--- config.mk ---
export PLATFORM = ihp-sg13g2
export DESIGN_NAME = spi_duty_ctrl
export DESIGN_NICKNAME = d
export VERILOG_FILES = /design/src/rtl/spi_ctrl_pkg.sv /design/src/rtl/spi_sync_edge.sv /design/src/rtl/spi_duty_ctrl.sv
export SDC_FILE = /design/constraint.sdc
export NUM_CORES = 1
export LEC_CHECK = 0
export BUFFER_PORTS_ARGS = -buffer_cell sg13g2_buf_2
export CORE_MARGIN = 24
export CORE_UTILIZATION = 50
export DETAILED_ROUTE_END_ITERATION = 10
export GPL_TIMING_DRIVEN = 0
export HOLD_SLACK_MARGIN = 0.12
export PLACE_DENSITY = 0.82
export SLEW_MARGIN = 20
export SYNTH_ARGS = -nofsm -noshare
export SYNTH_HDL_FRONTEND = slang
export SYNTH_SLANG_ARGS = --single-unit
--- constraint.sdc ---
create_clock -name clk -period 1.4 [get_ports clk]
set_input_delay 0.21 -clock clk [delete_from_list [all_inputs] [get_ports clk]]
set_output_delay 0.21 -clock clk [all_outputs]
set_load 0.1 [all_outputs]
--- src/rtl/spi_ctrl_pkg.sv ---
// spi_ctrl_pkg
//   Shared definitions for the SPI duty-command controller:
//   - state_e        : frame receiver FSM states
//   - FRAME_BITS_DEF : default number of bits in a valid frame
//   - A_MSB/B_MSB/C_MSB : MSB positions of the three duty fields in the frame
package spi_ctrl_pkg;

  typedef enum logic [1:0] {
    IDLE    = 2'd0,
    SHIFT   = 2'd1,
    CHECK   = 2'd2,
    WAIT_CS = 2'd3
  } state_e;

  localparam int FRAME_BITS_DEF = 48;

  localparam int A_MSB = 47;
  localparam int B_MSB = 31;
  localparam int C_MSB = 15;

endpackage

--- src/rtl/spi_sync_edge.sv ---
// spi_sync_edge
//   Two-flop synchronizer for one asynchronous input, followed by a
//   registered edge detector. The level output is the delayed synchronized
//   copy, so it lines up in time with the rise/fall pulses.
// Ports:
//   clk     in  : system clock
//   rst_n   in  : asynchronous active-low reset
//   async_i in  : asynchronous input
//   level_o out : synchronized level, aligned with the edge pulses
//   rise_o  out : one-cycle pulse on a synchronized rising edge
//   fall_o  out : one-cycle pulse on a synchronized falling edge
module spi_sync_edge #(
  parameter logic RST_VAL = 1'b0
) (
  input  logic clk,
  input  logic rst_n,
  input  logic async_i,
  output logic level_o,
  output logic rise_o,
  output logic fall_o
);

  // [0],[1]: synchronizer flops; [2]: previous synchronized value.
  logic [2:0] sync_q;
  logic       rise_q;
  logic       fall_q;

  always_ff @(posedge clk or negedge rst_n) begin
    if (!rst_n) begin
      sync_q <= {3{RST_VAL}};
      rise_q <= 1'b0;
      fall_q <= 1'b0;
    end else begin
      sync_q <= {sync_q[1:0], async_i};
      rise_q <= sync_q[1] & ~sync_q[2];
      fall_q <= ~sync_q[1] & sync_q[2];
    end
  end

  assign level_o = sync_q[2];
  assign rise_o  = rise_q;
  assign fall_o  = fall_q;

endmodule

--- src/rtl/spi_duty_ctrl.sv ---
// spi_duty_ctrl
//   Receives 48-bit SPI frames (MSB first) in the clk domain, validates
//   them (length, field range, bus timeout) and applies the three duty
//   fields on the next PWM carrier boundary.
// Ports:
//   clk, rst_n              : system clock, asynchronous active-low reset
//   spi_clk, spi_cs, spi_out: raw asynchronous SPI pins (cs active low)
//   pwm_sync                : one-cycle carrier boundary pulse
//   duty_a/b/c              : active duty commands
//   frame_valid             : pulse in the cycle the duty outputs update
//   frame_err               : pulse when a frame is rejected
//   err_cnt                 : saturating rejected-frame count
//   busy                    : high while receiving or checking a frame
module spi_duty_ctrl
  import spi_ctrl_pkg::*;
#(
  parameter int                FRAME_BITS  = FRAME_BITS_DEF,
  parameter int                DUTY_W      = 16,
  parameter logic [DUTY_W-1:0] DUTY_MAX    = 16'd50000,
  parameter logic [DUTY_W-1:0] DUTY_RST    = 16'd0,
  parameter int                TIMEOUT_CYC = 4096
) (
  input  logic              clk,
  input  logic              rst_n,
  input  logic              spi_clk,
  input  logic              spi_cs,
  input  logic              spi_out,
  input  logic              pwm_sync,
  output logic [DUTY_W-1:0] duty_a,
  output logic [DUTY_W-1:0] duty_b,
  output logic [DUTY_W-1:0] duty_c,
  output logic              frame_valid,
  output logic              frame_err,
  output logic [7:0]        err_cnt,
  output logic              busy
);

  localparam int TMR_W = $clog2(TIMEOUT_CYC + 1);

  // Synchronized SPI events
  logic cs_lvl, cs_rise, cs_fall;
  logic sclk_rise, sclk_lvl_unused, sclk_fall_unused;
  logic dout_lvl, dout_rise_unused, dout_fall_unused;

  spi_sync_edge #(.RST_VAL(1'b1)) u_sync_cs (
    .clk(clk), .rst_n(rst_n), .async_i(spi_cs),
    .level_o(cs_lvl), .rise_o(cs_rise), .fall_o(cs_fall)
  );

  spi_sync_edge #(.RST_VAL(1'b0)) u_sync_clk (
    .clk(clk), .rst_n(rst_n), .async_i(spi_clk),
    .level_o(sclk_lvl_unused), .rise_o(sclk_rise), .fall_o(sclk_fall_unused)
  );

  spi_sync_edge #(.RST_VAL(1'b0)) u_sync_dout (
    .clk(clk), .rst_n(rst_n), .async_i(spi_out),
    .level_o(dout_lvl), .rise_o(dout_rise_unused), .fall_o(dout_fall_unused)
  );

  // State
  state_e                  state_q, state_d;
  logic [FRAME_BITS-1:0]   shift_q, shift_d;
  logic [5:0]              bit_cnt_q, bit_cnt_d;
  logic [TMR_W-1:0]        timer_q, timer_d;
  logic [DUTY_W-1:0]       sh_a_q, sh_b_q, sh_c_q, sh_a_d, sh_b_d, sh_c_d;
  logic [DUTY_W-1:0]       duty_a_q, duty_b_q, duty_c_q, duty_a_d, duty_b_d, duty_c_d;
  logic                    pending_q, pending_d;
  logic                    valid_q, valid_d;
  logic                    err_q, err_d;
  logic [7:0]              err_cnt_q, err_cnt_d;
  // The cs synchronizer resets to "high", so a cs held low through reset
  // would look like a falling edge once released. Frames are only accepted
  // after the synchronizer has settled and cs has been seen high.
  logic [1:0]              settle_q, settle_d;
  logic                    armed_q, armed_d;

  logic [DUTY_W-1:0] fld_a, fld_b, fld_c;
  logic              frame_ok;
  logic              load;

  assign fld_a = shift_q[A_MSB -: DUTY_W];
  assign fld_b = shift_q[B_MSB -: DUTY_W];
  assign fld_c = shift_q[C_MSB -: DUTY_W];

  assign frame_ok = (bit_cnt_q == 6'(FRAME_BITS)) &&
                    (fld_a <= DUTY_MAX) && (fld_b <= DUTY_MAX) && (fld_c <= DUTY_MAX);

  always_comb begin
    state_d   = state_q;
    shift_d   = shift_q;
    bit_cnt_d = bit_cnt_q;
    timer_d   = '0;
    sh_a_d    = sh_a_q;
    sh_b_d    = sh_b_q;
    sh_c_d    = sh_c_q;
    duty_a_d  = duty_a_q;
    duty_b_d  = duty_b_q;
    duty_c_d  = duty_c_q;
    pending_d = pending_q;
    valid_d   = 1'b0;
    err_d     = 1'b0;
    err_cnt_d = err_cnt_q;
    load      = 1'b0;
    settle_d  = (settle_q == 2'd3) ? settle_q : settle_q + 2'd1;
    armed_d   = armed_q | ((settle_q == 2'd3) & cs_lvl);

    case (state_q)
      IDLE: begin
        if (cs_fall && armed_q) begin
          shift_d   = '0;
          bit_cnt_d = '0;
          state_d   = SHIFT;
        end
      end
      SHIFT: begin
        timer_d = timer_q + 1'b1;
        if (sclk_rise) begin
          shift_d   = {shift_q[FRAME_BITS-2:0], dout_lvl};
          bit_cnt_d = (bit_cnt_q == 6'd63) ? bit_cnt_q : bit_cnt_q + 6'd1;
          timer_d   = '0;
        end
        if (cs_rise) begin
          state_d = CHECK;
        end else if (!sclk_rise && (timer_q == TMR_W'(TIMEOUT_CYC - 1))) begin
          err_d   = 1'b1;
          state_d = WAIT_CS;
        end
      end
      CHECK: begin
        state_d = IDLE;
        if (frame_ok) load  = 1'b1;
        else          err_d = 1'b1;
      end
      WAIT_CS: begin
        if (cs_lvl) state_d = IDLE;
      end
      default: state_d = IDLE;
    endcase

    if (load) begin
      sh_a_d    = fld_a;
      sh_b_d    = fld_b;
      sh_c_d    = fld_c;
      pending_d = 1'b1;
    end

    // A frame validated on the boundary cycle bypasses the shadow wait.
    if (pwm_sync && load) begin
      duty_a_d  = fld_a;
      duty_b_d  = fld_b;
      duty_c_d  = fld_c;
      valid_d   = 1'b1;
      pending_d = 1'b0;
    end else if (pwm_sync && pending_q) begin
      duty_a_d  = sh_a_q;
      duty_b_d  = sh_b_q;
      duty_c_d  = sh_c_q;
      valid_d   = 1'b1;
      pending_d = 1'b0;
    end

    if (err_d && (err_cnt_q != 8'hFF)) err_cnt_d = err_cnt_q + 8'd1;
  end

  always_ff @(posedge clk or negedge rst_n) begin
    if (!rst_n) begin
      state_q   <= IDLE;
      shift_q   <= '0;
      bit_cnt_q <= '0;
      timer_q   <= '0;
      sh_a_q    <= DUTY_RST;
      sh_b_q    <= DUTY_RST;
      sh_c_q    <= DUTY_RST;
      duty_a_q  <= DUTY_RST;
      duty_b_q  <= DUTY_RST;
      duty_c_q  <= DUTY_RST;
      pending_q <= 1'b0;
      valid_q   <= 1'b0;
      err_q     <= 1'b0;
      err_cnt_q <= '0;
      settle_q  <= '0;
      armed_q   <= 1'b0;
    end else begin
      state_q   <= state_d;
      shift_q   <= shift_d;
      bit_cnt_q <= bit_cnt_d;
      timer_q   <= timer_d;
      sh_a_q    <= sh_a_d;
      sh_b_q    <= sh_b_d;
      sh_c_q    <= sh_c_d;
      duty_a_q  <= duty_a_d;
      duty_b_q  <= duty_b_d;
      duty_c_q  <= duty_c_d;
      pending_q <= pending_d;
      valid_q   <= valid_d;
      err_q     <= err_d;
      err_cnt_q <= err_cnt_d;
      settle_q  <= settle_d;
      armed_q   <= armed_d;
    end
  end

  assign duty_a      = duty_a_q;
  assign duty_b      = duty_b_q;
  assign duty_c      = duty_c_q;
  assign frame_valid = valid_q;
  assign frame_err   = err_q;
  assign err_cnt     = err_cnt_q;
  assign busy        = (state_q == SHIFT) || (state_q == CHECK);

endmodule

--- ihp-sg13g2_excerpts/config.mk ---
# From ihp-sg13g2/config.mk (excerpt)
# The design's config.mk overrides what is set with ?=.
export DONT_USE_CELLS += \
sg13g2_lgcp_1 \
sg13g2_sighold \
sg13g2_slgcp_1 \
sg13g2_dfrbp_2
export CORE_MARGIN ?= 17.5
export PLACE_DENSITY ?= 0.65
export MIN_ROUTING_LAYER    ?= Metal2
export MAX_ROUTING_LAYER    ?= Metal5
--- ihp-sg13g2_excerpts/tech.lef ---
# From ihp-sg13g2/lef/sg13g2_tech.lef (excerpt)
LAYER Metal1
  TYPE ROUTING ;
  DIRECTION HORIZONTAL ;
  PITCH 0.42 ;
  WIDTH 0.16 ;
END Metal1
LAYER Metal2
  TYPE ROUTING ;
  DIRECTION VERTICAL ;
  PITCH 0.48 ;
  WIDTH 0.20 ;
END Metal2
LAYER Metal3
  TYPE ROUTING ;
  DIRECTION HORIZONTAL ;
  PITCH 0.42 ;
  WIDTH 0.20 ;
END Metal3
LAYER Metal4
  TYPE ROUTING ;
  DIRECTION VERTICAL ;
  PITCH 0.48 ;
  WIDTH 0.20 ;
END Metal4
LAYER Metal5
  TYPE ROUTING ;
  DIRECTION HORIZONTAL ;
  PITCH 0.42 ;
  WIDTH 0.20 ;
END Metal5
# From ihp-sg13g2/lef/sg13g2_stdcell.lef (excerpt)
SITE CoreSite
  CLASS CORE ;
  SIZE 0.48 BY 3.78 ;
END CoreSite
--- ihp-sg13g2_excerpts/setRC.tcl ---
# From ihp-sg13g2/setRC.tcl (excerpt)
# Resistance in kohm and capacitance in pF, per um of wire. Final timing uses extracted values instead.
set_layer_rc -layer Metal2 -resistance 2.53519E-03 -capacitance 1.69121E-04
set_layer_rc -layer Metal3 -resistance 1.54329E-03 -capacitance 1.82832E-04
set_layer_rc -layer Metal4 -resistance 6.31424E-04 -capacitance 1.66454E-04
set_layer_rc -layer Metal5 -resistance 6.84051E-04 -capacitance 8.57431E-05
set_wire_rc -signal -resistance 2.07259E-03 -capacitance 1.73072E-04
set_wire_rc -clock -resistance 2.48603E-03 -capacitance 1.44812E-04
--- ihp-sg13g2_excerpts/cells.lib ---
/* An excerpt, not the whole library; the values are those that the flow read. It holds, for a
   selection of cell families, the type with the most total area after synthesis of the first run.
   Some cells of the worst setup path after layout of the first run are included. Delay tables are
   given for some arcs of that path, cut to the rows and columns near its slews and loads. Where
   several tables fit an arc's edges, the slowest sets its delay; tables that set no delay on this
   path are left out. Other cells, attributes and tables are omitted. */
/* ihp-sg13g2/lib/sg13g2_stdcell_typ_1p20V_25C.lib */
library (sg13g2_stdcell_typ_1p20V_25C) {
  delay_model : table_lookup;
  capacitive_load_unit (1,pf);
  leakage_power_unit : "1pW";
  time_unit : "1ns";
  voltage_unit : "1V";
  nom_temperature : 25;
  nom_voltage : 1.2;
  operating_conditions (sg13g2_stdcell_typ_1p20V_25C) {
    process : 1;
    temperature : 25;
    voltage : 1.2;
  }
  lu_table_template (TIMING_DELAY_7x7ds1) {
    variable_1 : input_net_transition;
    variable_2 : total_output_net_capacitance;
  }
  cell (sg13g2_a22oi_1) {
    area : 10.8486;
    pin (Y) {
      direction : "output";
      function : "!((A1*A2)+(B1*B2))";
      timing () {
        related_pin : "B1";
        timing_sense : negative_unate;
        timing_type : combinational;
        when : "(A1 * !A2)";
        cell_rise (TIMING_DELAY_7x7ds1) {
          index_1 ("0.0186, 0.0966");
          index_2 ("0.001, 0.0234");
          values ( \
            "0.0570122, 0.189285", \
            "0.0875936, 0.225227" \
          );
        }
      }
    }
    pin (A1) {
      direction : "input";
      capacitance : 0.00310361;
      rise_capacitance : 0.00308057;
      fall_capacitance : 0.00312665;
    }
    pin (A2) {
      direction : "input";
      capacitance : 0.00309569;
      rise_capacitance : 0.00314706;
      fall_capacitance : 0.00304433;
    }
    pin (B1) {
      direction : "input";
      capacitance : 0.00303787;
      rise_capacitance : 0.00317505;
      fall_capacitance : 0.0029007;
    }
    pin (B2) {
      direction : "input";
      capacitance : 0.00301539;
      rise_capacitance : 0.00307879;
      fall_capacitance : 0.002952;
    }
  }
  cell (sg13g2_buf_8) {
    area : 23.5872;
    pin (X) {
      direction : "output";
      function : "A";
      timing () {
        related_pin : "A";
        timing_sense : positive_unate;
        timing_type : combinational;
        cell_fall (TIMING_DELAY_7x7ds1) {
          index_1 ("0.0186, 0.0966");
          index_2 ("0.001, 0.1872");
          values ( \
            "0.0630408, 0.128584", \
            "0.100198, 0.166951" \
          );
        }
      }
    }
    pin (A) {
      direction : "input";
      capacitance : 0.00856578;
      rise_capacitance : 0.00870885;
      fall_capacitance : 0.00842272;
    }
  }
  cell (sg13g2_dfrbpq_1) {
    area : 48.9888;
    cell_leakage_power : 510.516;
    pin (Q) {
      direction : "output";
      function : "IQ";
    }
    pin (CLK) {
      direction : "input";
      capacitance : 0.00276968;
      rise_capacitance : 0.00296935;
      fall_capacitance : 0.00253673;
    }
    pin (D) {
      direction : "input";
      capacitance : 0.00141962;
      rise_capacitance : 0.00140953;
      fall_capacitance : 0.00142972;
    }
    pin (RESET_B) {
      direction : "input";
      capacitance : 0.00508666;
      rise_capacitance : 0.00509659;
      fall_capacitance : 0.00507838;
    }
    ff (IQ,IQN) {
      clear : "RESET_B'";
      clocked_on : "CLK";
      next_state : "D";
    }
  }
  cell (sg13g2_mux2_1) {
    area : 18.144;
    cell_leakage_power : 246.339;
    pin (X) {
      direction : "output";
      function : "(!S*A0)+(S*A1)";
    }
    pin (A0) {
      direction : "input";
      capacitance : 0.00278055;
      rise_capacitance : 0.00282301;
      fall_capacitance : 0.00273808;
    }
    pin (A1) {
      direction : "input";
      capacitance : 0.00288461;
      rise_capacitance : 0.0029269;
      fall_capacitance : 0.00284232;
    }
    pin (S) {
      direction : "input";
      capacitance : 0.00505031;
      rise_capacitance : 0.00509659;
      fall_capacitance : 0.00500403;
    }
  }
  cell (sg13g2_nand2_1) {
    area : 7.2576;
    cell_leakage_power : 81.2456;
    pin (Y) {
      direction : "output";
      function : "!(A*B)";
    }
    pin (A) {
      direction : "input";
      capacitance : 0.00288593;
      rise_capacitance : 0.00292764;
      fall_capacitance : 0.00284422;
    }
    pin (B) {
      direction : "input";
      capacitance : 0.00297812;
      rise_capacitance : 0.00309603;
      fall_capacitance : 0.0028602;
    }
  }
  cell (sg13g2_nand4_1) {
    area : 10.8864;
    pin (Y) {
      direction : "output";
      function : "!(A*B*C*D)";
      timing () {
        related_pin : "A";
        timing_sense : negative_unate;
        timing_type : combinational;
        cell_fall (TIMING_DELAY_7x7ds1) {
          index_1 ("0.0966, 0.174");
          index_2 ("0.001, 0.0234");
          values ( \
            "0.0832838, 0.269501", \
            "0.101703, 0.302745" \
          );
        }
      }
    }
    pin (A) {
      direction : "input";
      capacitance : 0.00287103;
      rise_capacitance : 0.00290247;
      fall_capacitance : 0.00283958;
    }
    pin (B) {
      direction : "input";
      capacitance : 0.00301034;
      rise_capacitance : 0.00310698;
      fall_capacitance : 0.00291369;
    }
    pin (C) {
      direction : "input";
      capacitance : 0.00302907;
      rise_capacitance : 0.00313842;
      fall_capacitance : 0.00291972;
    }
    pin (D) {
      direction : "input";
      capacitance : 0.00299934;
      rise_capacitance : 0.00312127;
      fall_capacitance : 0.00287742;
    }
  }
  cell (sg13g2_nor2_1) {
    area : 7.2576;
    pin (Y) {
      direction : "output";
      function : "!(A+B)";
      timing () {
        related_pin : "B";
        timing_sense : negative_unate;
        timing_type : combinational;
        cell_fall (TIMING_DELAY_7x7ds1) {
          index_1 ("0.0966, 0.174");
          index_2 ("0.001, 0.0234, 0.039");
          values ( \
            "0.0431965, 0.119781, 0.157191", \
            "0.0545436, 0.154157, 0.198188" \
          );
        }
      }
    }
    pin (A) {
      direction : "input";
      capacitance : 0.00304068;
      rise_capacitance : 0.00301218;
      fall_capacitance : 0.00306918;
    }
    pin (B) {
      direction : "input";
      capacitance : 0.00291906;
      rise_capacitance : 0.00299277;
      fall_capacitance : 0.00284534;
    }
  }
  cell (sg13g2_o21ai_1) {
    area : 9.072;
    cell_leakage_power : 126.64;
    pin (Y) {
      direction : "output";
      function : "!((A1+A2)*B1)";
    }
    pin (A1) {
      direction : "input";
      capacitance : 0.00337155;
      rise_capacitance : 0.00346418;
      fall_capacitance : 0.00327892;
    }
    pin (A2) {
      direction : "input";
      capacitance : 0.0033406;
      rise_capacitance : 0.00352754;
      fall_capacitance : 0.00315366;
    }
    pin (B1) {
      direction : "input";
      capacitance : 0.00320963;
      rise_capacitance : 0.00329962;
      fall_capacitance : 0.00311964;
    }
  }
}
* Use of the excerpt's cells after synthesis of the first run *
instances and area
  cell type                      number  total area (sq um)
  dfrbpq_1                       191     9356.9
  o21ai_1                        103     934.4
  mux2_1                         50      907.2
  nand2_1                        113     820.1
  a22oi_1                        50      542.4
  nor2_1                         25      181.4
  nand4_1                        7       76.2
  buf_8                          2       47.2
  types not in the excerpt (21)  235     2126.5
  all cells                      776     14992.3

* Slew, load and delay along the final worst setup path of the first run *
Extracted parasitics: loads include the wires, and delays are computed at the effective capacitance, not at the whole load.

launch
  path type = register to register
  clock arrival at the launching flip-flop = 0.3672 ns

arcs
  cell type  arc     edges       input wire delay (ns)  input transition (ns)  fanout  output load (pF)  arc delay (ns)  arrival at the output (ns)
  dfrbpq_1   CLK->Q  rise->fall  0.0000                 0.0286                 5       0.0354            0.2402          0.6074
  nor4_2     A->Y    fall->rise  0.0007                 0.1136                 1       0.0112            0.2020          0.8102
  nor2_1     B->Y    rise->fall  0.0003                 0.1572                 1       0.0108            0.0934          0.9038
  nor4_2     A->Y    fall->rise  0.0002                 0.0658                 2       0.0112            0.1882          1.0921
  nand4_1    A->Y    rise->fall  0.0001                 0.1656                 1       0.0053            0.1378          1.2300
  buf_4      A->X    fall->fall  0.0000                 0.1130                 6       0.0340            0.1283          1.3584
  buf_8      A->X    fall->fall  0.0005                 0.0419                 2       0.0138            0.0786          1.4375
  nand2_2    A->Y    fall->rise  0.0002                 0.0215                 2       0.0200            0.0488          1.4865
  buf_8      A->X    rise->rise  0.0004                 0.0591                 2       0.0293            0.0866          1.5736
  buf_16     A->X    rise->rise  0.0001                 0.0291                 3       0.0537            0.0713          1.6450
  buf_2      A->X    rise->rise  0.0003                 0.0270                 1       0.0246            0.0960          1.7413
  buf_16     A->X    rise->rise  0.0006                 0.0598                 6       0.0517            0.0856          1.8275
  o21ai_1    A2->Y   rise->fall  0.0015                 0.0279                 1       0.0099            0.0801          1.9090
  a22oi_1    B1->Y   fall->rise  0.0002                 0.0760                 1       0.0047            0.1021          2.0113

end of the path
  arrival time = 2.0114 ns
  data required time = 1.6433 ns
  slack = -0.3681 ns

==> flow_metrics.env, run 1 <==
export IMPL_cp_end_kind="flip-flop"
export IMPL_grt_pass1_wl_um=45800
export IMPL_dpl_cell_area_sq_um=16100
export IMPL_final_common_cell="dfrbpq_1"
export IMPL_drive_gt1_share_pct=22.4
export IMPL_insertion_delay_ns=0.39
export IMPL_die_width_um=221
export IMPL_path_clk_slew_ns=0.03
export IMPL_vias=6943
export IMPL_drv_fanout=1
export IMPL_ir_worst_vdd_mv=14.6
export IMPL_crit_required_ns=1.64
export IMPL_insertedDiodeCount=0
export IMPL_status="finished with violations"
export IMPL_cts_tree="built"
export IMPL_grt_max_degree=17
export IMPL_fmax_mhz=566
export IMPL_synth_seq_cells=191
export IMPL_clockBufferDepth=3
export IMPL_h_tree_depth=5
export IMPL_fill_cells=1221
export IMPL_layout_common_cells="dfrbpq_1, buf_1, nand2_1"
export IMPL_instances_no_fill=1030
export IMPL_setup_viol=104
export IMPL_grt_setup_unrepaired="yes"
export IMPL_row_count=45
export IMPL_first_global_vias=6570
export IMPL_synth_cell_types=29
export IMPL_hold_class="flip-flop to flip-flop"
export IMPL_final_setup_tns_ns=-23.57
export IMPL_yosys_warnings=1
export IMPL_syn_avg_cell_area_sq_um=19.3
export IMPL_antenna_found_initial=0
export IMPL_min_period_ns=1.77
export IMPL_finalHoldViolCount=0
export IMPL_drt_wl_total_um=32500
export IMPL_clock_sinks=191
export IMPL_core_area_sq_um=29400
export IMPL_pre_cts_slack_ns=-0.782
export IMPL_final_antenna_net_count=0
export IMPL_fp_dieH_um=221
export IMPL_place_congestion=0.512
export IMPL_post_dp_hpwl_um=19400
export IMPL_ioPinCount=65
export IMPL_drv_slew=0
export IMPL_cts_root_buf="buf_8"
export IMPL_synth_area_sq_um=15000
export IMPL_synth_seq_area_share_pct=62.4
export IMPL_p_per_area_nw_per_um2=721
export IMPL_drtPass1Iterations=4
export IMPL_setup_slack_ns=-0.368
export IMPL_fin_hold_ws_ns=0.192
export IMPL_critPathMaxFanout=6
export IMPL_dpl_cell_count=915
export IMPL_cts_made_buffers=49
export IMPL_maxSlewHeadroom_pct=89.6
export IMPL_p_leak_uw=0.811
export IMPL_grt_overflow_total=0
export IMPL_critPathLaunchType="flip-flop"
export IMPL_crit_type="flip-flop to flip-flop"
export IMPL_finalInstanceArea_sq_um=19500
export IMPL_maxCapViolations=0
export IMPL_post_route_period_util_pct=126
export IMPL_drc=0
export IMPL_gr_usage_all_layers_pct=8.10
export IMPL_critPathArrivalTime_ns=2.01
export IMPL_wl_per_cell_um=31.6
export IMPL_violations="fanout limit, setup timing"
export IMPL_final_setup_skew_ns=0.0244
export IMPL_synthCells=776
export IMPL_portBuffers=63
export IMPL_tightest_slew_ns=0.261
export IMPL_tap_cells=0
export IMPL_initial_core_util_pct=51.0
export IMPL_synth_fp_nets=782
export IMPL_die_area_sq_um=48900
export IMPL_first_iter_violations=504
export IMPL_area_delta_synth_final_pct=29.8
export IMPL_viasPerCell=6.74
export IMPL_final_nets=1036
## final timing paths
kind	slack, ns	from	cells after the start	end
max	-0.37	shift_q[43]$_DFFE_PN0P_	13	duty_c[3]$_DFFE_PN0P_
min	0.19	u_sync_clk.sync_q[0]$_DFF_PN0_	0	u_sync_clk.sync_q[1]$_DFF_PN0_
max reg2reg	-0.37	shift_q[43]$_DFFE_PN0P_	13	duty_c[3]$_DFFE_PN0P_
min reg2reg	0.19	u_sync_clk.sync_q[0]$_DFF_PN0_	0	u_sync_clk.sync_q[1]$_DFF_PN0_
max in group asynchronous	0.32	rst_n	6	shift_q[26]$_DFFE_PN0P_
min in group asynchronous	0.36	rst_n	3	shift_q[42]$_DFFE_PN0P_
## power breakdown
group / total (uW) / internal [uW] / switching [uW]
Sequential: 7530 / 7410 / 117
Combinational: 1350 / 424 / 929
Clock: 5140 / 3400 / 1740
## per-stage QoR
step	utilization, %	power [uW]
2_1_floorplan	-	8280
3_5_place_dp	54.8	8710
4_1_cts	64.4	13900
5_1_grt	66.2	14400
3_3_place_gp	53.0	8610
6_report	66.2	14000
## synthesized netlist by cell type
cell type  count  area, sq um
nand2_2        2         21.8
xor2_1         9          131
nand2b_2       1         14.5
and2_1         5         45.4
buf_2          6         54.4
nor4_2         1         21.8
mux2_1        50          907
a22oi_1       50          542
a21o_1         5         63.5
nor4_1         6         65.3
nor2_1        25          181
buf_1         32          232
nor2b_1        8         72.6
nand2_1      113          820
buf_8          2         47.2
a21oi_1        9         81.6
and4_1         4         58.1
nand3b_1       2         25.4
dfrbpq_1     191         9360
inv_1         54          294
o21ai_1      103          934
and3_1         6         76.2
xnor2_1        8          116
buf_4         10          145
nand4_1        7         76.2
nor3_1         3         27.2
nand3_1        8         72.6
nand2b_1       5         45.4
or2_1         51          463
## critical path, stage by stage (launching register included)
cell,delay (ns)
dfrbpq_1,0.24
nor4_2,0.20
nor2_1,0.09
nor4_2,0.19
nand4_1,0.14
buf_4,0.13
buf_8,0.08
nand2_2,0.05
buf_8,0.09
buf_16,0.07
buf_2,0.10
buf_16,0.09
o21ai_1,0.08
a22oi_1,0.10
## layout make-up
| cell class | instances | area, sq um | share of cell area, % |
|---|---|---|---|
| sequential | 191 | 9410 | 48.3 |
| multi-input combinational | 481 | 4990 | 25.6 |
| timing repair buffer | 211 | 2540 | 13.1 |
| clock buffer | 50 | 1510 | 7.77 |
| buffer | 42 | 708 | 3.64 |
| inverter | 54 | 299 | 1.54 |
| clock inverter | 1 | 5.44 | 0.0280 |
## kinds of logic after synthesis
kind of cell              count (synthesis)  synth area share (%)
buffers and inverters                   104                  5.16
DFF                                     191                  62.4
xor gates and xnor gates                 17                  1.65
AOI/OAI and AO/OA                       167                  10.8
muxes                                    50                  6.05
and+or+nand+nor                         247                  13.9
## state kept, by name, indices dropped and copies added (netlist names)
signal              count
sh_a_q                 16
u_sync_cs.sync_q        3
armed_q                 1
u_sync_cs.fall_o        1
pending_q               1
duty_c                 16
sh_c_q                 16
u_sync_dout.sync_q      3
sh_b_q                 16
bit_cnt_q               6
frame_err               1
u_sync_clk.sync_q       3
u_sync_clk.rise_o       1
u_sync_cs.rise_o        1
shift_q                48
timer_q                13
duty_a                 16
settle_q                2
frame_valid             1
state_q                 2
duty_b                 16
err_cnt                 8
## metal layers
metal	track usage [%]	wire [um]	share of wire, %	vias to the layer above
Metal1	-	-	-	3300
Metal2	22.3	17800	55	3289
Metal3	10.9	12200	37	352
Metal4	0.499	2580	7.9	2
Metal5	0	9	0.028	-
## repair_timing
item,in CTS,in global routing
gates resized for setup,134,54
endpoints found under the setup margin,121,137
endpoints found under the hold margin,3,0
pin swaps,55,35
setup buffers,41,38
hold buffers,3,0
Power figures use the tool's default switching activity.
==> run 2, diff against run 1 <==
CELL_PAD_IN_SITES_DETAIL_PLACEMENT = 1   (was unset)
CELL_PAD_IN_SITES_GLOBAL_PLACEMENT = 2   (was unset)
CORE_UTILIZATION = 38   (was 50)
PLACE_DENSITY = 0.86   (was 0.82)
==> run 2 against run 1 <==
The flow still finishes with violations (fanout limit, setup timing). Die area rose by 24%. Wire length fell by 6.1%. First-iteration DRC count fell by 62%. Clock power fell by 1%. Flip-flop and latch count did not move. Hold slack barely moved. Worst setup slack improved by 0.15 ns. Register-to-register slack improved by 0.15 ns. Core utilization fell by 16 points. Combinational power barely moved. Sequential power barely moved. Critical path type unchanged. Critical endpoint is now duty_b[15]$_DFFE_PN0P_.
==> flow_metrics.env, run 2 (synthesized netlist as in run 1, its figures left out) <==
export IMPL_status="finished with violations"
export IMPL_violations="fanout limit, setup timing"
export IMPL_cp_end_kind="flip-flop"
export IMPL_setup_slack_ns=-0.213
export IMPL_min_period_ns=1.61
export IMPL_h_tree_depth=5
export IMPL_largest_reg_flops=48
export IMPL_row_count=51
export IMPL_grt_pass1_wl_um=47800
export IMPL_critPathLaunchType="flip-flop"
export IMPL_dr_wl_metal4_um=333
export IMPL_fmax_mhz=620
export IMPL_drive_gt1_share_pct=21.7
export IMPL_drtPass1Iterations=5
export IMPL_grt_overflow_total=0
export IMPL_first_iter_violations=190
export IMPL_hold_depth=0
export IMPL_worstRegToRegCells=12
export IMPL_use_metal3_pct=10.2
export IMPL_wl_per_cell_um=30.5
export IMPL_dpl_cell_count=914
export IMPL_path_cells="nor2_2 > nand4_1 > nor4_2 > nand4_1 > buf_4 > nand2b_2 > nand2_2 > buf_8 > buf_16 > buf_16 > buf_16 > a22oi_1"
export IMPL_critPathMostFrequentCell="buf_16"
export IMPL_portBuffers=63
export IMPL_cts_tree="built"
export IMPL_vias=6274
export IMPL_metal2Wirelength_um=17100
export IMPL_clockBufferDepth=3
export IMPL_fill_cells=2376
export IMPL_final_common_cell="dfrbpq_1"
export IMPL_metal2_usage_pct=16.9
export IMPL_cts_made_buffers=49
export IMPL_first_global_vias=6848
export IMPL_clock_sinks=191
export IMPL_area_delta_synth_final_pct=28.9
export IMPL_post_route_period_util_pct=115
export IMPL_critPathArrivalTime_ns=1.85
export IMPL_r2r_end="duty_b[15]$_DFFE_PN0P_"
export IMPL_insertedDiodeCount=0
export IMPL_gr_usage_all_layers_pct=6.58
export IMPL_final_setup_tns_ns=-14.49
export IMPL_cts_root_buf="buf_8"
export IMPL_crit_required_ns=1.63
export IMPL_grt_setup_unrepaired="yes"
export IMPL_post_dp_hpwl_um=21500
export IMPL_maxSlewHeadroom_pct=90.3
export IMPL_place_congestion=0.493
export IMPL_die_width_um=247
export IMPL_reg2reg_slack_ns=-0.21
export IMPL_drv_fanout=1
export IMPL_path_delay_family="simple AND/OR/NAND/NOR gates"
export IMPL_worst_path_buf_inv=5
export IMPL_drt_wl_total_um=30500
export IMPL_layout_common_cells="dfrbpq_1, nand2_1, o21ai_1"
export IMPL_final_setup_skew_ns=0.00593
export IMPL_startpoint="bit_cnt_q[1]$_DFFE_PN0P_"
export IMPL_insertion_delay_ns=0.37
export IMPL_cp_slowest_cell="nor4_2"
export IMPL_finalHoldViolCount=0
export IMPL_final_nets=1007
export IMPL_worstHoldStart="u_sync_clk.sync_q[0]$_DFF_PN0_"
export IMPL_antenna_found_initial=0
export IMPL_p_per_area_nw_per_um2=723
export IMPL_grt_busiest_layer="Metal2"
export IMPL_setup_viol=105
export IMPL_tightest_slew_ns=0.242
export IMPL_use_metal4_pct=0
export IMPL_initial_core_util_pct=39.2
export IMPL_regMostFlops="shift_q"
export IMPL_tap_cells=0
export IMPL_hold_class="flip-flop to flip-flop"
export IMPL_ioPinCount=65
export IMPL_maxCapViolations=0
export IMPL_fp_dieH_um=247
export IMPL_ir_worst_vdd_mv=10.5
export IMPL_drc=0
export IMPL_max_stage_delay_ns=0.21
export IMPL_min_to="u_sync_clk.sync_q[1]$_DFF_PN0_"
export IMPL_drv_slew=0
export IMPL_grt_max_degree=17
export IMPL_viasPerCell=6.26
export IMPL_wl_metal3_um=13100
export IMPL_crit_type="flip-flop to flip-flop"
export IMPL_path_clk_slew_ns=0.03
export IMPL_die_area_sq_um=60800
export IMPL_instances_no_fill=1002
export IMPL_core_area_sq_um=38200
export IMPL_finalPower_uw=14000
export IMPL_r2r_start="bit_cnt_q[1]$_DFFE_PN0P_"
export IMPL_critPathMaxFanout=8
export IMPL_final_antenna_net_count=0
export IMPL_p_leak_uw=1.24
run 2: changes by cell type in the layout (fill, tap and decap cells not counted), moves of 4 or more:
cell      before  now
buf_16        35   41
buf_8         62   56
buf_4          8    4
dfrbpq_1     163  169
buf_1        123   99
dfrbpq_2      28   22
run 2: repair_timing:
action	CTS	global route
setup endpoints to repair	141	135
pin swaps	56	33
hold buffers	3	0
hold endpoints to repair	3	0
setup buffers	34	11
gates resized for setup	157	22
run 2: worst max path at each step:
stage	slack (ns)	to	cells past startpoint
floorplan	0.01	err_cnt[5]$_DFFE_PN0P_	6
detailed placement	-0.78	duty_a[13]$_DFFE_PN0P_	13
finish	-0.21	duty_b[15]$_DFFE_PN0P_	12
CTS	-0.19	duty_a[15]$_DFFE_PN0P_	12
global placement	-1.45	duty_b[13]$_DFFE_PN0P_	1
global route	-0.35	duty_c[15]$_DFFE_PN0P_	12
run 2: area by class of cell:
type                            instances  area, sq um  share of cell area [%]
Timing Repair Buffer                  183         2400                    12.4
Buffer                                 41          738                    3.82
Sequential cell                       191         9400                    48.6
Inverter                               54          299                    1.55
Multi-Input combinational cell        481         4960                    25.7
Clock buffer                           51         1520                    7.86
Clock inverter                          1         5.44                  0.0282
run 2: where the power goes:
part	internal [uW]	total, uW	switching [uW]
combinational	434	1370	935
clock	3410	5080	1670
sequential	7410	7520	111
total	11300	14000	2710
run 2: metrics by stage:
| step | area [sq um] | worst slack, ns | hold slack [ns] | utilization (%) |
|---|---|---|---|---|
| floorplan | 15000 | 0.0120 | 0.184 | - |
| global route | 19300 | -0.349 | 0.195 | 50.6 |
| detailed placement | 16100 | -0.775 | 0.185 | 42.2 |
| CTS | 19100 | -0.189 | 0.193 | 50.0 |
| global placement | 15600 | -1.45 | 0.185 | 40.7 |
| finish | 19300 | -0.213 | 0.192 | 50.6 |
run 2: per-layer routing:
metal / up-vias / share of wire (%)
Metal4: 0 / 1.1
Metal2: 2999 / 56
Metal5: - / 0
Metal1: 3225 / -
Metal3: 50 / 43
==> run 3, diff against run 2 <==
==> constraint.sdc (replaced) <==
create_clock -name clk -period 1.4 [get_ports clk]
set_input_delay 0.07 -clock clk [delete_from_list [all_inputs] [get_ports clk]]
set_output_delay 0.07 -clock clk [all_outputs]
set_load 0.1 [all_outputs]
==> run 3 against run 2 <==
The run still ends with fanout limit, setup timing unresolved. Clock power barely moved. Global-route usage barely moved. Critical path depth rose by 1. Register-to-register slack got worse by 0.15 ns.
==> flow_metrics.env, run 3 (synthesized netlist as in run 1, its figures left out) <==
export IMPL_status="finished with violations"
export IMPL_violations="fanout limit, setup timing"
export IMPL_post_route_period_util_pct=126
export IMPL_maxSlewHeadroom_pct=86.8
export IMPL_grt_pass1_wl_um=47900
export IMPL_grt_setup_unrepaired="yes"
export IMPL_largest_reg_flops=48
export IMPL_p_comb_share_pct=9.6
export IMPL_wl_metal3_um=13100
export IMPL_critPathMaxFanout=8
export IMPL_drt_wl_total_um=31300
export IMPL_antenna_found_initial=0
export IMPL_initial_core_util_pct=39.2
export IMPL_cp_end_kind="flip-flop"
export IMPL_insertion_delay_ns=0.38
export IMPL_portBuffers=63
export IMPL_grt_overflow_total=0
export IMPL_final_nets=1014
export IMPL_cts_made_buffers=49
export IMPL_instances_no_fill=1009
export IMPL_min_period_ns=1.76
export IMPL_fin_hold_ws_ns=0.160
export IMPL_setup_slack_ns=-0.363
export IMPL_hold_class="input pin to flip-flop"
export IMPL_viasPerCell=6.28
export IMPL_critPathLaunchType="flip-flop"
export IMPL_crit_required_ns=1.64
export IMPL_fmax_mhz=567
export IMPL_ir_worst_vdd_mv=11.6
export IMPL_insertedDiodeCount=0
export IMPL_finalPower_uw=13900
export IMPL_fill_cells=2354
export IMPL_first_iter_violations=217
export IMPL_final_setup_skew_ns=0.00725
export IMPL_drv_fanout=1
export IMPL_cts_tree="built"
export IMPL_cts_root_buf="buf_8"
export IMPL_row_count=51
export IMPL_drive_gt1_share_pct=21.1
export IMPL_drtPass1Iterations=4
export IMPL_p_sw_uw=2710
export IMPL_first_global_vias=6846
export IMPL_wl_per_cell_um=31.0
export IMPL_finalHoldViolCount=0
export IMPL_vias=6333
export IMPL_gr_usage_all_layers_pct=6.60
export IMPL_seqPwrFrac_pct=53.9
export IMPL_crit_type="flip-flop to flip-flop"
export IMPL_drc=0
export IMPL_top_layer_used="Metal4"
export IMPL_internal_power_uw=11200
export IMPL_die_width_um=247
export IMPL_critPathArrivalTime_ns=2.00
export IMPL_p_per_area_nw_per_um2=717
export IMPL_die_area_sq_um=60800
export IMPL_maxCapViolations=0
export IMPL_final_antenna_net_count=0
export IMPL_h_tree_depth=5
export IMPL_final_setup_tns_ns=-26.71
export IMPL_ioPinCount=65
export IMPL_layout_common_cells="dfrbpq_1, nand2_1, o21ai_1"
export IMPL_place_congestion=0.493
export IMPL_post_dp_hpwl_um=21500
export IMPL_core_area_sq_um=38200
export IMPL_p_leak_uw=1.24
export IMPL_dpl_cell_count=914
export IMPL_metal2Wirelength_um=17800
export IMPL_tap_cells=0
export IMPL_final_core_util_pct=50.9
export IMPL_clock_sinks=191
export IMPL_power_frac_clock_pct=36.5
export IMPL_grt_max_degree=17
export IMPL_fp_dieH_um=247
export IMPL_dr_wl_metal4_um=389
export IMPL_setup_viol=107
export IMPL_regMostFlops="shift_q"
export IMPL_switching_share_pct=19.4
export IMPL_clockBufferDepth=3
export IMPL_tightest_slew_ns=0.331
export IMPL_final_common_cell="dfrbpq_1"
export IMPL_drv_slew=0
export IMPL_area_delta_synth_final_pct=29.7
export IMPL_path_clk_slew_ns=0.03
==> run 3: changes by cell type in the layout (fill, tap and decap cells not counted) <==
cell	delta
buf_1	+2
buf_16	+2
buf_8	-1
dfrbpq_2	-4
dfrbpq_1	+4
buf_4	+1
nor3_1	+1
nor2b_2	-1
nor2b_1	+1
dlygate4sd3_1	+2
a21o_2	-1
a21o_1	+1
nor3_2	-1
buf_2	+1
==> run 3: final timing paths <==
kind,start,end,slack (ns),cells past startpoint
worst max register to register,bit_cnt_q[1]$_DFFE_PN0P_,duty_c[15]$_DFFE_PN0P_,-0.36,13
worst min-delay path,spi_clk,u_sync_clk.sync_q[0]$_DFF_PN0_,0.16,2
min in group asynchronous,rst_n,u_sync_dout.sync_q[2]$_DFF_PN0_,0.45,3
max in group asynchronous,rst_n,sh_c_q[5]$_DFFE_PN0P_,0.14,6
worst min register to register,u_sync_clk.sync_q[0]$_DFF_PN0_,u_sync_clk.sync_q[1]$_DFF_PN0_,0.19,0
worst max-delay path,bit_cnt_q[1]$_DFFE_PN0P_,duty_c[15]$_DFFE_PN0P_,-0.36,13
==> run 3: repair_timing <==
item	4_1_cts	5_1_grt
hold buffers	5	0
endpoints found under the hold margin	10	0
gates cloned	0	0
setup endpoints to repair	141	135
pin swaps	35	24
gates resized for setup	139	42
setup buffers	33	16
==> run 3: stage by stage <==
stage | setup WS (ns) | instance area [sq um]
after floorplan | 0.0120 | 15000
after global placement | -1.31 | 15600
after detailed placement | -0.775 | 16100
after CTS | -0.190 | 19000
after global routing | -0.482 | 19400
final | -0.363 | 19400
==> run 3: final cells by class <==
| cell class | instances | area [sq um] | share of cell area (%) |
|---|---|---|---|
| sequential | 191 | 9390 | 48.3 |
| timing repair buffer | 189 | 2550 | 13.1 |
| clock buffer | 51 | 1520 | 7.81 |
| clock inverter | 1 | 5.44 | 0.0280 |
| inverter | 54 | 299 | 1.54 |
| multi-input combinational | 481 | 4950 | 25.5 |
| buffer | 42 | 731 | 3.76 |
==> run 3: worst max-delay path, stage by stage, from the launching register on <==
cell and delay [ns]:
dfrbpq_2 0.19, nor2_2 0.05, nand4_1 0.21, nor4_2 0.21, nand4_1 0.20, buf_4 0.14, buf_8 0.08, nand2_2 0.05
buf_8 0.09, buf_16 0.07, buf_16 0.06, buf_16 0.07, o21ai_1 0.11, a22oi_1 0.09
==> run 3: power by group through the flow <==
stage,Clock (uW),Combinational [uW],Sequential [uW]
2_1_floorplan,0,570,7710
3_3_place_gp,0,1080,7590
3_5_place_dp,0,1220,7550
4_1_cts,5130,1300,7510
5_1_grt,5360,1450,7530
6_report,5080,1340,7520
==> run 3: layer usage <==
| layer | up-vias | GRT usage, % |
|---|---|---|
| Metal1 | 3247 | - |
| Metal4 | 0 | 0 |
| Metal5 | - | 0 |
| Metal2 | 3028 | 17.0 |
| Metal3 | 58 | 10.1 |
